--- config.mk ---
export PLATFORM = ihp-sg13g2
export DESIGN_NAME = regfile_alu_sequencer
export DESIGN_NICKNAME = d
export VERILOG_FILES = /design/src/rtl/regfile_alu_sequencer.sv
export SDC_FILE = /design/constraint.sdc
export NUM_CORES = 1
export LEC_CHECK = 0
export ABC_AREA = 1
export BUFFER_PORTS_ARGS = -buffer_cell sg13g2_buf_4
export CORE_MARGIN = 25
export CORE_UTILIZATION = 49
export DETAILED_ROUTE_END_ITERATION = 7
export HOLD_SLACK_MARGIN = 0.12
export PLACE_DENSITY = 0.68
export SKIP_LAST_GASP = 1
export SLEW_MARGIN = 20
export SYNTH_ARGS = -nofsm -noshare
export SYNTH_HDL_FRONTEND = slang
export SYNTH_SLANG_ARGS = --single-unit
--- constraint.sdc ---
create_clock -name clk -period 5.6 [get_ports clk]
set_input_delay 0 -clock clk [delete_from_list [all_inputs] [get_ports clk]]
set_output_delay 0 -clock clk [all_outputs]
set_load 0.005 [all_outputs]
--- src/rtl/regfile_alu_sequencer.sv ---
// Command sequencer and execute stage for an 8x16 register file.
// For each accepted start it reads two source registers through the file's
// combinational read port, shifts B, runs the ALU, latches the result and flags,
// writes the result back, and then pulses done.
// Ports:
//   clk, rst_n         clock, asynchronous active-low reset
//   start              command request (sampled in IDLE only)
//   opcode, shift      ALU op (ADD/SUB/AND/NOT B), shift applied to B
//   rn, rm, rd         source A, source B, destination register indices
//   rf_data_out        register file read data (combinational from rf_readnum)
//   rf_readnum         register file read index
//   rf_writenum/rf_write/rf_data_in  register file write port
//   busy, done         command in progress / one-cycle completion pulse
//   z_flag, n_flag, v_flag  zero, negative, signed overflow of the last result
module regfile_alu_sequencer #(
  parameter int unsigned DATA_W = 16,
  parameter int unsigned ADDR_W = 3
) (
  input  logic              clk,
  input  logic              rst_n,
  input  logic              start,
  input  logic [1:0]        opcode,
  input  logic [1:0]        shift,
  input  logic [ADDR_W-1:0] rn,
  input  logic [ADDR_W-1:0] rm,
  input  logic [ADDR_W-1:0] rd,
  input  logic [DATA_W-1:0] rf_data_out,
  output logic [ADDR_W-1:0] rf_readnum,
  output logic [ADDR_W-1:0] rf_writenum,
  output logic              rf_write,
  output logic [DATA_W-1:0] rf_data_in,
  output logic              busy,
  output logic              done,
  output logic              z_flag,
  output logic              n_flag,
  output logic              v_flag
);

  localparam logic [1:0] OP_ADD = 2'b00;
  localparam logic [1:0] OP_SUB = 2'b01;
  localparam logic [1:0] OP_AND = 2'b10;

  localparam logic [1:0] SH_LSL = 2'b01;
  localparam logic [1:0] SH_LSR = 2'b10;
  localparam logic [1:0] SH_ASR = 2'b11;

  typedef enum logic [2:0] {
    IDLE = 3'd0,
    RD_A = 3'd1,
    RD_B = 3'd2,
    EXEC = 3'd3,
    WB   = 3'd4,
    DONE = 3'd5
  } state_t;

  state_t            state_q, state_d;
  logic [1:0]        opcode_q, opcode_d;
  logic [1:0]        shift_q, shift_d;
  logic [ADDR_W-1:0] rm_q, rm_d;
  logic [ADDR_W-1:0] rd_q, rd_d;
  logic [DATA_W-1:0] a_q, a_d;
  logic [DATA_W-1:0] b_q, b_d;
  logic [DATA_W-1:0] c_q, c_d;
  logic              z_q, z_d;
  logic              n_q, n_d;
  logic              v_q, v_d;
  logic [ADDR_W-1:0] readnum_q, readnum_d;
  logic              write_q, write_d;
  logic              busy_q, busy_d;
  logic              done_q, done_d;

  logic [DATA_W-1:0] bs_c;
  logic [DATA_W-1:0] alu_c;
  logic              ovf_c;

  // Barrel-free single-bit shifter on operand B
  always_comb begin
    bs_c = b_q;
    case (shift_q)
      SH_LSL:  bs_c = {b_q[DATA_W-2:0], 1'b0};
      SH_LSR:  bs_c = {1'b0, b_q[DATA_W-1:1]};
      SH_ASR:  bs_c = {b_q[DATA_W-1], b_q[DATA_W-1:1]};
      default: bs_c = b_q;
    endcase
  end

  // ALU result and signed overflow
  always_comb begin
    alu_c = '0;
    ovf_c = 1'b0;
    case (opcode_q)
      OP_ADD: begin
        alu_c = a_q + bs_c;
        ovf_c = (a_q[DATA_W-1] == bs_c[DATA_W-1]) && (alu_c[DATA_W-1] != a_q[DATA_W-1]);
      end
      OP_SUB: begin
        alu_c = a_q - bs_c;
        ovf_c = (a_q[DATA_W-1] != bs_c[DATA_W-1]) && (alu_c[DATA_W-1] != a_q[DATA_W-1]);
      end
      OP_AND:  alu_c = a_q & bs_c;
      default: alu_c = ~bs_c;
    endcase
  end

  // Next-state and registered-output logic
  always_comb begin
    state_d   = state_q;
    opcode_d  = opcode_q;
    shift_d   = shift_q;
    rm_d      = rm_q;
    rd_d      = rd_q;
    a_d       = a_q;
    b_d       = b_q;
    c_d       = c_q;
    z_d       = z_q;
    n_d       = n_q;
    v_d       = v_q;
    readnum_d = readnum_q;
    busy_d    = busy_q;
    write_d   = 1'b0;
    done_d    = 1'b0;

    case (state_q)
      IDLE: begin
        if (start) begin
          opcode_d  = opcode;
          shift_d   = shift;
          rm_d      = rm;
          rd_d      = rd;
          // rn only matters for the first read, so it goes straight to the port
          readnum_d = rn;
          busy_d    = 1'b1;
          state_d   = RD_A;
        end
      end
      RD_A: begin
        a_d       = rf_data_out;
        readnum_d = rm_q;
        state_d   = RD_B;
      end
      RD_B: begin
        b_d     = rf_data_out;
        state_d = EXEC;
      end
      EXEC: begin
        c_d     = alu_c;
        z_d     = (alu_c == '0);
        n_d     = alu_c[DATA_W-1];
        v_d     = ovf_c;
        write_d = 1'b1;
        state_d = WB;
      end
      WB: begin
        done_d  = 1'b1;
        busy_d  = 1'b0;
        state_d = DONE;
      end
      DONE: begin
        state_d = IDLE;
      end
      default: begin
        busy_d  = 1'b0;
        state_d = IDLE;
      end
    endcase
  end

  // State and datapath registers; reset also kills any pending write-back
  always_ff @(posedge clk or negedge rst_n) begin
    if (!rst_n) begin
      state_q   <= IDLE;
      opcode_q  <= '0;
      shift_q   <= '0;
      rm_q      <= '0;
      rd_q      <= '0;
      a_q       <= '0;
      b_q       <= '0;
      c_q       <= '0;
      z_q       <= 1'b0;
      n_q       <= 1'b0;
      v_q       <= 1'b0;
      readnum_q <= '0;
      write_q   <= 1'b0;
      busy_q    <= 1'b0;
      done_q    <= 1'b0;
    end else begin
      state_q   <= state_d;
      opcode_q  <= opcode_d;
      shift_q   <= shift_d;
      rm_q      <= rm_d;
      rd_q      <= rd_d;
      a_q       <= a_d;
      b_q       <= b_d;
      c_q       <= c_d;
      z_q       <= z_d;
      n_q       <= n_d;
      v_q       <= v_d;
      readnum_q <= readnum_d;
      write_q   <= write_d;
      busy_q    <= busy_d;
      done_q    <= done_d;
    end
  end

  assign rf_readnum  = readnum_q;
  assign rf_writenum = rd_q;
  assign rf_data_in  = c_q;
  assign rf_write    = write_q;
  assign busy        = busy_q;
  assign done        = done_q;
  assign z_flag      = z_q;
  assign n_flag      = n_q;
  assign v_flag      = v_q;

endmodule

==> summary by stage, run 1 <==
Status
The run finished, with violations left. The final reports fail on max-fanout violations.

Min path
The number of cells on the worst hold path is 4. In this run the most critical hold path is launched from rf_data_out[15]. The min-delay analysis places its worst path in the category in2reg. The path with the worst hold slack has its endpoint at a_q[15].

Worst setup path
The endpoint of the lowest-slack register-to-register path is z_flag. The largest individual stage delay along the critical path comes from the cell dfrbpq_1. The number of cells on the worst reg-to-reg path is 33. Data arrives at the worst endpoint at 2.95 ns. Along the worst path, the maximum fanout reaches 8. Grouping stages by cell kind, the critical path spends the most delay in simple AND/OR/NAND/NOR gates. For flop-to-flop paths, the worst setup slack is 2.86 ns. The cell repeated most along the worst path is nand2_2. For the worst setup path, the data required time is 5.81 ns. The number of buffers and inverters on the critical path is 3.

The critical path capture point type is a flip-flop. The worst setup path category is reg2reg. STA classifies the critical path startpoint as a flip-flop. The worst register-to-register path begins at shift_q[1].

On the worst path, the slowest cell contributes a delay of 0.21 ns.

Logic synthesis
After synthesis, the cell types taking the most area are dfrbpq_1 (42%), inv_1 (7.4%), nand2_1 (7.1%). The number of warnings printed during yosys synthesis is 1. The area share of the largest cell type after synthesis is 0.4237.

Among all cell types in the netlist, the one instantiated most often is inv_1. The share of the Yosys chip area taken by registers is 0.4237. In this run, distinct cell masters in the synthesized netlist total 30. The total standard cell area after synthesis is 7978 sq um.

The number of instances in the synthesized netlist is 599. The most used flip-flop cell after synthesis is dfrbpq_1. Dividing the synthesized area by the synthesized cell count gives 13.32 sq um.

The total of flip-flops plus latches after synthesis is 69. The net count after synthesis is 631. The cell taking the most area after synthesis is dfrbpq_1. After synthesis, the most frequently instantiated cells are inv_1 (108), nand2_1 (78), nor2_1 (78).

Final layout
The combined area of the multi-input logic cells is 3823 sq um. The sequential cell area is 3380 sq um. In the final design database the tool counted 756 nets.

The filler cells instantiated in the layout total 849. The proportion of layout cells with a drive suffix above 1 is 0.1528. Compared with the post-synthesis result, the final layout area differs by 24.20%. 0 antenna diodes ended up in the layout.

Route
Once detail routing completed, the nets flagged for antenna violations numbered 0. Wire segments on Metal4 add up to 378 microns in the final route. The routed design uses 7.506 mm of Metal3 wire. Across all layers, the routed design uses 4126 vias. The first-pass iteration count of the detailed router is 4. The wire length reported by the detailed router is 15.76 mm. In this run, the number of DRC markers left after iteration 0 of detailed routing was 158.

Dividing the detail-routed via count by the number of cells gives 5.629. After detailed routing, the number of remaining DRC violations is 0. After detailed routing, no signal wire sits above Metal5.

In the final routing, the length of wire on Metal2 measures 7.852 mm. After detailed routing, the average wire length per cell comes to 21.50 microns.

STA
The number of max-fanout violations in the final report is 1. The final-report max-slew violation count was 0. The clock period could shrink to 2.737 ns. Setup repair after global routing left no endpoint under its margin.

The headroom to the max-slew limit is 0.8696. In the finished design, the share of the clock period the worst path needs comes to 0.4887. The aggregate negative setup slack is 0 ns. Setup violations remaining at the end of the flow were counted as 0. The number of hold violations in the final report is 0. Based on the critical path, the design can be clocked at up to 365.4 MHz. The actual slew at the worst max-slew pin is 0.3270 ns.

The worst clock skew on the final layout is 0.005257 ns.

Floorplanning
The die width is 177.6 microns. The effective utilization at floorplan is 0.5047. The die outline area is 31540 sq um. The count of inserted tapcells is 0. The vertical die dimension is 177.6 microns. The number of core rows is 33. The core region is 15810 sq um. Pin placement for this block handled 60 I/O pins.

CTS
Clock-pin slew was measured on the worst setup and hold paths at 0.03 ns. The sink count of the clock tree is 69. Clock latency on the worst-skew pair, taken at its later pin, is 0.33 ns. The number of clock buffers inserted by TritonCTS is 17.

CTS placed an instance of buf_4 at the clock tree root. TritonCTS built the clock tree. The longest clock path from root to sink contains 2 buffers. Once the clock tree was built, the resizer swapped 0 gates to a different size. The number of levels the H-tree was split into is 4.

Placed design
The weighted congestion reported at the end of routability-driven placement is 0.5153. The total of buffers placed on input and output ports is 59. The half-perimeter wire length of the detailed placement result is 12.60 mm.

GRT
The wire length of the first global-routing pass is 25.60 mm. In the global route stage, overall resource usage came out at 0.07038. The initial antenna violation count is 0. The global-route congestion overflow total is 0. Entering global routing, the biggest net connects 17 pins. The via count of the first global-routing pass came to 4308.

Flow run
Max-cap violations in this run came to 0.
worst min-delay path, stage by stage:
cell and delay (ns):
dlygate4sd3_1 0.36, buf_4 0.08, nand2_1 0.04, o21ai_1 0.04
layout by cell type, fill, tap and decap left out, drive strengths merged, types with 5 or more instances in the layout:
master,instances
nand2,105
nor3,7
o21ai,36
buf,109
a22oi,14
dlygate4sd3,34
xnor2,5
nor2,80
nand3,57
nand3b,5
mux2,28
nand2b,8
inv,121
a221oi,11
a21oi,32
dfrbpq,69
what timing repair did:
action | CTS | global route
endpoints found under the setup margin | 0 | 0
setup buffers | 0 | 0
hold buffers | 34 | 0
hold endpoints to repair | 61 | 0
metrics by stage:
step | std cells | util | instance area (sq um) | setup WS, ns | hold slack (ns)
3_5_place_dp | 671 | 0.5631 | 8901 | 2.873 | 0.1744
6_report | 733 | 0.6268 | 9908 | 2.863 | 0.2205
5_1_grt | 733 | 0.6268 | 9908 | 2.455 | 0.1988
2_1_floorplan | 599 | - | 7978 | 3.362 | 0.09701
4_1_cts | 733 | 0.6268 | 9908 | 2.856 | 0.1977
3_3_place_gp | 671 | 0.5631 | 8901 | 2.963 | 0.1719
flip-flops by register name, summed over array words and instances, names as in the netlist:
register	count
a_q	16
b_q	16
rf_data_in	16
rf_readnum	3
rf_writenum	3
rm_q	3
state_q	3
opcode_q	2
shift_q	2
busy	1
done	1
rf_write	1
v_flag	1
z_flag	1
per-layer routing:
layer   vias up  global-route usage
Metal5        -                   0
Metal4        2                   0
Metal3       70              0.1202
Metal2     1812              0.1660
Metal1     2242                   -
kinds of logic (layout without fill, tap and decap cells):
family | after synthesis | in the layout | synth area share
AO/OA/AOI/OAI | 95 | 95 | 0.1203
XOR/XNOR | 5 | 5 | 0.009098
buffers and inverters | 130 | 264 | 0.09712
flip-flops | 69 | 69 | 0.4237
multiplexers | 28 | 28 | 0.06368
AND/OR/NAND/NOR | 272 | 272 | 0.2861
layout make-up:
class | count | share of cell area
Clock inverter | 11 | 0.006043
Inverter | 110 | 0.06079
Timing Repair Buffer | 126 | 0.1666
Multi-Input combinational cell | 400 | 0.3858
Clock buffer | 17 | 0.03955
Sequential cell | 69 | 0.3411
how the worst max path moves through the flow:
stage / from / endpoint / slack, ns / cells after the start
6_report: shift_q[1] / z_flag / 2.86 / 33
5_1_grt: shift_q[1] / z_flag / 2.46 / 26
4_1_cts: shift_q[1] / z_flag / 2.86 / 29
3_5_place_dp: shift_q[1] / z_flag / 2.87 / 26
3_3_place_gp: shift_q[1] / z_flag / 2.96 / 26
2_1_floorplan: shift_q[0] / rf_data_in[15] / 3.36 / 28
Power of run 1 is not shown: default switching activity piles up to over one toggle a cycle in this logic, so the estimate is an artifact.
==> run 2: changes to the inputs <==
clock period = 2.7 ns   (was 5.6 ns; I/O delays follow)
==> summary by stage, run 2 (synthesized netlist as in run 1, its figures left out) <==
CTS
The later pin in the worst-skew pair is clocked with a latency of 0.33 ns. The number of clock buffers inserted by TritonCTS is 17. The number of levels the H-tree was split into is 4. The maximum number of buffers from clock root to sink is 2.

The clock net in this run drives a total of 69 sinks. Clock-pin slew was measured on the worst setup and hold paths at 0.03 ns. TritonCTS built the clock tree.

The master cell of the clock root buffer is buf_4.

STA
The fmax is 390.9 MHz. The period utilization is 0.9475. The final-report max-slew violation count is 0.

Headroom to the max-slew limit came out at 0.8699. Setup slack on the critical path of the routed design comes to 0.1416 ns. The number of max-fanout violations in the final report came to 1.

The number of hold violations in the final report is 0. The worst path needs 2.558 ns of the cycle, external delays included. For the pin with the worst max-slew slack, the measured transition is 0.3261 ns. The final setup violation count is 0.

The clock arrives with 0.004876 ns of skew.

Final layout
The finished cells cover 10250 sq um. The sequential cells in the finished layout cover a total of 3384 sq um. The utilization after layout is 0.6485. The area added between synthesis and finish is 28.50%. In the layout the commonest cells are inv_1 (116), nor2_1 (72), nand2_1 (72), dfrbpq_1 (67). Summing all multi-input logic gate instances after layout gives 3903 sq um. The number of fill cells is 813.

The most frequent standard cell in the layout excluding fill and tap cells is inv_1. Of the cells placed in the final design, the portion with a size suffix greater than 1 is 0.1793. The repair_antennas step left the layout with diodes totalling 0. In the final design database the tool counted 787 nets.

Route
In this run, the number of DRC markers left after iteration 0 of detailed routing was 167. The wire length reported by the detailed router is 16.00 mm. Dividing the detail-routed via count by the number of cells gives 5.572. The total DRC errors in the routed layout is 0. Dividing the detail-routed wire length by the instance count gives 20.95 microns.

The via count is 4257. The first-pass iteration count of the detailed router is 4. The residual antenna-violating net count after detailed routing is 0.

Floorplanning
From left edge to right edge, the die measures 177.6 microns. The top-level port count is 60. The die covers 31540 sq um. The initial utilization of the core area, before any placement, comes to 0.5047. The number of core rows is 33. Tap insertion was completed with 0 tapcells. The core region is 15810 sq um. The vertical die dimension is 177.6 microns.

Worst setup path
The worst stage delay on the critical path is 0.22 ns. The endpoint of the lowest-slack register-to-register path is rf_data_in[15]. The worst setup path is launched from a flip-flop. The number of buffers and inverters on the critical path is 1. By startpoint and endpoint, the worst setup path is classified as reg2reg. Of all nets on the critical path, the largest fanout is 7.

The cell repeated most along the worst path is nand2_2. The number of cells on the worst reg-to-reg path is 36. STA classifies the critical path endpoint as a flip-flop. The worst setup slack for register-to-register paths is 0.14 ns.

The required time reported for the critical path endpoint is 2.91 ns. For this design, the slowest cell found on the critical path is dfrbpq_2. The gate family responsible for the most delay along the worst path is simple AND/OR/NAND/NOR gates. STA puts the critical path data arrival time at 2.77 ns.

In this run the critical register-to-register path is launched from shift_q[1].

GRT
After global routing, the most crowded layer is Metal2. The pin count of the biggest net entering global routing is 17. The global-route congestion overflow total is 0. The Metal2 usage is 0.1560.

For this run, global-route usage on Metal4 was measured as 0. The Metal3 track demand over resource in global routing is 0.1223. The via count of the first global-routing pass is 4352. The initial antenna violation count is 0. The overall track demand over capacity in global routing is 0.06878. The first global-routing pass estimated 25.21 mm of wire.

Status
The final reports fail on max-fanout violations. The flow ran to the end, but the final reports show violations.

Placed design
The congestion estimate from routability-driven global placement came to 0.5129. Port buffering added 59 buffers. The worst-case setup slack after placement is 0.08086 ns. The standard cell area after detailed placement is 8909 sq um. The half-perimeter wire length of the detailed placement result is 12.17 mm.

Min path
For hold timing, the worst endpoint is a_q[13]. The worst hold path passes through 4 cells. The tightest min-delay check is of the in2reg type. In this run the most critical hold path is launched from rf_data_out[13].

Flow run
The number of max-capacitance violations reported is 0.
[run 2: worst reg2reg max path, delay by kind of cell (launching register included)]
kind / cells / stage delay, ns
AND/OR/NAND/NOR: 33 / 1.90
flip-flops: 1 / 0.22
AO/OA/AOI/OAI: 2 / 0.21
buffers and inverters: 1 / 0.11
[run 2: how the worst max path moves through the flow]
stage          slack [ns]  depth (start not counted)        endpoint  startpoint
6_report             0.14                         36  rf_data_in[15]  shift_q[1]
5_1_grt             -0.13                         34          z_flag  shift_q[1]
4_1_cts              0.06                         35  rf_data_in[15]  shift_q[1]
3_5_place_dp         0.08                         35  rf_data_in[15]  shift_q[1]
3_3_place_gp         0.12                         29          z_flag  shift_q[1]
2_1_floorplan        0.46                         28  rf_data_in[15]  shift_q[0]
[run 2: layout make-up]
type,count,share of cell area
multi-input combinational,400,0.3807
sequential,69,0.3301
timing repair buffer,157,0.1858
inverter,110,0.05929
clock buffer,17,0.03823
clock inverter,11,0.005841
[run 2: per-layer routing]
| metal | wire [microns] | vias to the layer above |
|---|---|---|
| Metal1 | - | 2302 |
| Metal2 | 7948 | 1882 |
| Metal3 | 7727 | 73 |
| Metal4 | 328 | 0 |
| Metal5 | 0 | - |
[run 2: through the flow]
step | std cells | hold WS, ns | TNS (ns)
after floorplan | 599 | 0.09701 | 0
after global placement | 672 | 0.1724 | 0
after detailed placement | 672 | 0.1724 | 0
after CTS | 735 | 0.1976 | 0
after global routing | 764 | 0.1988 | -0.3785
final | 764 | 0.2185 | 0
[run 2: timing repair]
item | 4_1_cts | 5_1_grt
gates resized for setup | 0 | 23
endpoints found under the hold margin | 54 | 0
hold buffers | 35 | 0
setup endpoints to repair | 0 | 5
setup buffers | 0 | 29
Power of run 2 is left out for the same reason.
==> run 3: changes to the inputs <==
PLACE_DENSITY = 0.71   (was 0.68)
clock period = 2.1 ns   (was 2.7 ns; I/O delays follow)
==> summary by stage, run 3 (synthesized netlist as in run 1, its figures left out) <==
CTS
In this run, CTS created clock tree buffers numbering 17. After clock tree synthesis, the clock-pin slew on the worst setup and hold paths is 0.04 ns. CTS placed an instance of buf_4 at the clock tree root. The clock passes through at most 2 buffers.

The sink count of the clock tree is 69. For the worst-skew pair, the clock arrives at the later sink with an insertion delay of 0.34 ns. TritonCTS built the clock tree. The number of levels the H-tree was split into is 4.

STA
Setup repair after global routing could not meet its margin everywhere. Of the available clock period, the critical path in the final layout requires 1.146. The number of max-fanout violations in the final report came to 1. The time the worst path needs with I/O delays and setup is 2.406 ns. Setup violations remaining at the end of the flow were counted as 8. The worst pin sits at a relative slew slack of 0.8477. Derived from the worst setup path, the maximum achievable clock frequency is 415.7 MHz. The actual slew at the worst max-slew pin is 0.3820 ns.

The worst-case setup margin in the final layout is -0.3056 ns. Clock skew on the completed layout was measured at 0.006899 ns. The final-report max-slew violation count is 0.

The number of hold violations in the final report came to 0.

Route
Wires add up to 17.75 mm. In the routed design, unresolved DRC markers number 0. The via count is 4795. The number of vias per cell is 5.449. The residual antenna-violating net count after detailed routing is 0.

For this block, the initial DRC count from the detailed router was 293. The routed wire length per instance is 20.18 microns. Before antenna repair, the detailed router went through 5 iterations.

Floorplanning
Measured along the x axis, the die boundary spans 177.6 microns. The top-level port count is 60. The effective utilization at floorplan is 0.5047. After floorplanning, the core was divided into 33 placement rows. The floorplan step defined a die boundary enclosing 31540 sq um. Tap insertion was completed with 0 tapcells. The vertical die dimension is 177.6 microns.

After floorplanning, the core was sized to cover 15810 sq um.

Worst setup path
The worst stage delay on the critical path is 0.23 ns. The cell repeated most along the worst path is nand2_2. At the worst endpoint, the arrival time is 2.62 ns.

The maximum fanout encountered on the critical timing path is 7. STA puts the critical path data required time at 2.31 ns. The worst setup path is captured at a flip-flop. On the critical path, the stage with the largest delay is an instance of dfrbpq_2. The worst setup path category is reg2reg. The worst setup path is launched from a flip-flop. The number of cells on the worst reg-to-reg path is 33.

Final layout
In the layout the commonest cells are buf_1 (171), inv_1 (114), nor2_1 (73), nand2_1 (70), dfrbpq_1 (67). The most frequent standard cell in the layout excluding fill and tap cells is buf_1. The number of antenna repair diodes is 0. The number of fill cells is 755. In the final layout, the share of cells above drive strength 1 is 0.1648.

For this run, the post-layout net count is 903. Relative to the synthesized area, the layout overhead comes to 39.14%.

GRT
In the global route stage, overall resource usage came out at 0.07812. The pin count of the biggest net entering global routing is 17. The initial antenna violation count is 0. The global-route congestion overflow total is 0. The wire length of the first global-routing pass is 28.56 mm.

The via count of the first global-routing pass is 4828.

Flow run
Max-cap violations in this run came to 0.

Min path
The worst hold path was traced through 4 stages. The path category of the worst min-delay check is in2reg.

Status
The run finished, with violations left. The final reports fail on max-fanout violations, negative setup slack.

Placed design
Routability-driven placement finished with a final weighted congestion of 0.5051. The total of buffers placed on input and output ports is 59. The wire-length estimate of the detail-placed layout is 12.99 mm. The worst-case setup slack after placement is -0.3647 ns.
-- run 3: cell count changes in the layout (fill, tap and decap cells not counted), moves of 2 or more --
cell     change
buf_1      +111
buf_2        +5
inv_1        -2
inv_2        +2
nand2_2      +2
nand2_1      -2
-- run 3: area by class of cell --
| type | instances | area [sq um] | area share |
|---|---|---|---|
| inverter | 110 | 611.5 | 0.05508 |
| multi-input combinational | 400 | 3906 | 0.3519 |
| clock buffer | 17 | 391.9 | 0.03531 |
| timing repair buffer | 273 | 2747 | 0.2475 |
| sequential | 69 | 3384 | 0.3048 |
| clock inverter | 11 | 59.88 | 0.005394 |
-- run 3: path summary, 6_finish.rpt --
check | startpoint | to | slack, ns
worst min-delay path | rf_data_out[15] | a_q[15] | 0.21
worst min register to register | state_q[0] | state_q[0] | 0.28
min in group asynchronous | rst_n | rf_writenum[0] | 0.24
max in group asynchronous | rst_n | rf_data_in[12] | 1.20
worst max register to register | shift_q[1] | v_flag | -0.31
worst max-delay path | shift_q[1] | v_flag | -0.31
-- run 3: what timing repair did --
action / CTS / global route
hold buffers: 35 / 0
hold endpoints to repair: 69 / 0
endpoints found under the setup margin: 9 / 10
gates resized for setup: 12 / 14
pin swaps: 20 / 22
setup buffers: 33 / 7
-- run 3: metrics by stage --
stage               utilization  TNS [ns]  cells  instance area [sq um]  hold WS (ns)
global placement         0.6144    -1.106    780                   9712        0.1706
CTS                      0.6962    -1.551    873                  11000        0.1976
global route             0.7023    -4.123    880                  11100        0.1705
finish                   0.7023    -2.009    880                  11100        0.2076
floorplan                     -   -0.4158    599                   7983       0.09701
detailed placement       0.6144    -2.001    780                   9712        0.1733
-- run 3: critical path, delay by kind of cell, from the launching register on --
family,cells,cell delay [ns]
simple gates,27,1.60
compound gates,4,0.36
flops,1,0.23
buf+inv,2,0.11
-- run 3: per-layer routing --
layer | part of all wire | wire, microns | track usage
Metal4 | 0.047 | 835 | 0.002288
Metal5 | 0 | 0 | 0
Metal2 | 0.50 | 8891 | 0.1900
Metal3 | 0.45 | 8026 | 0.1272
Power of run 3 is left out for the same reason.
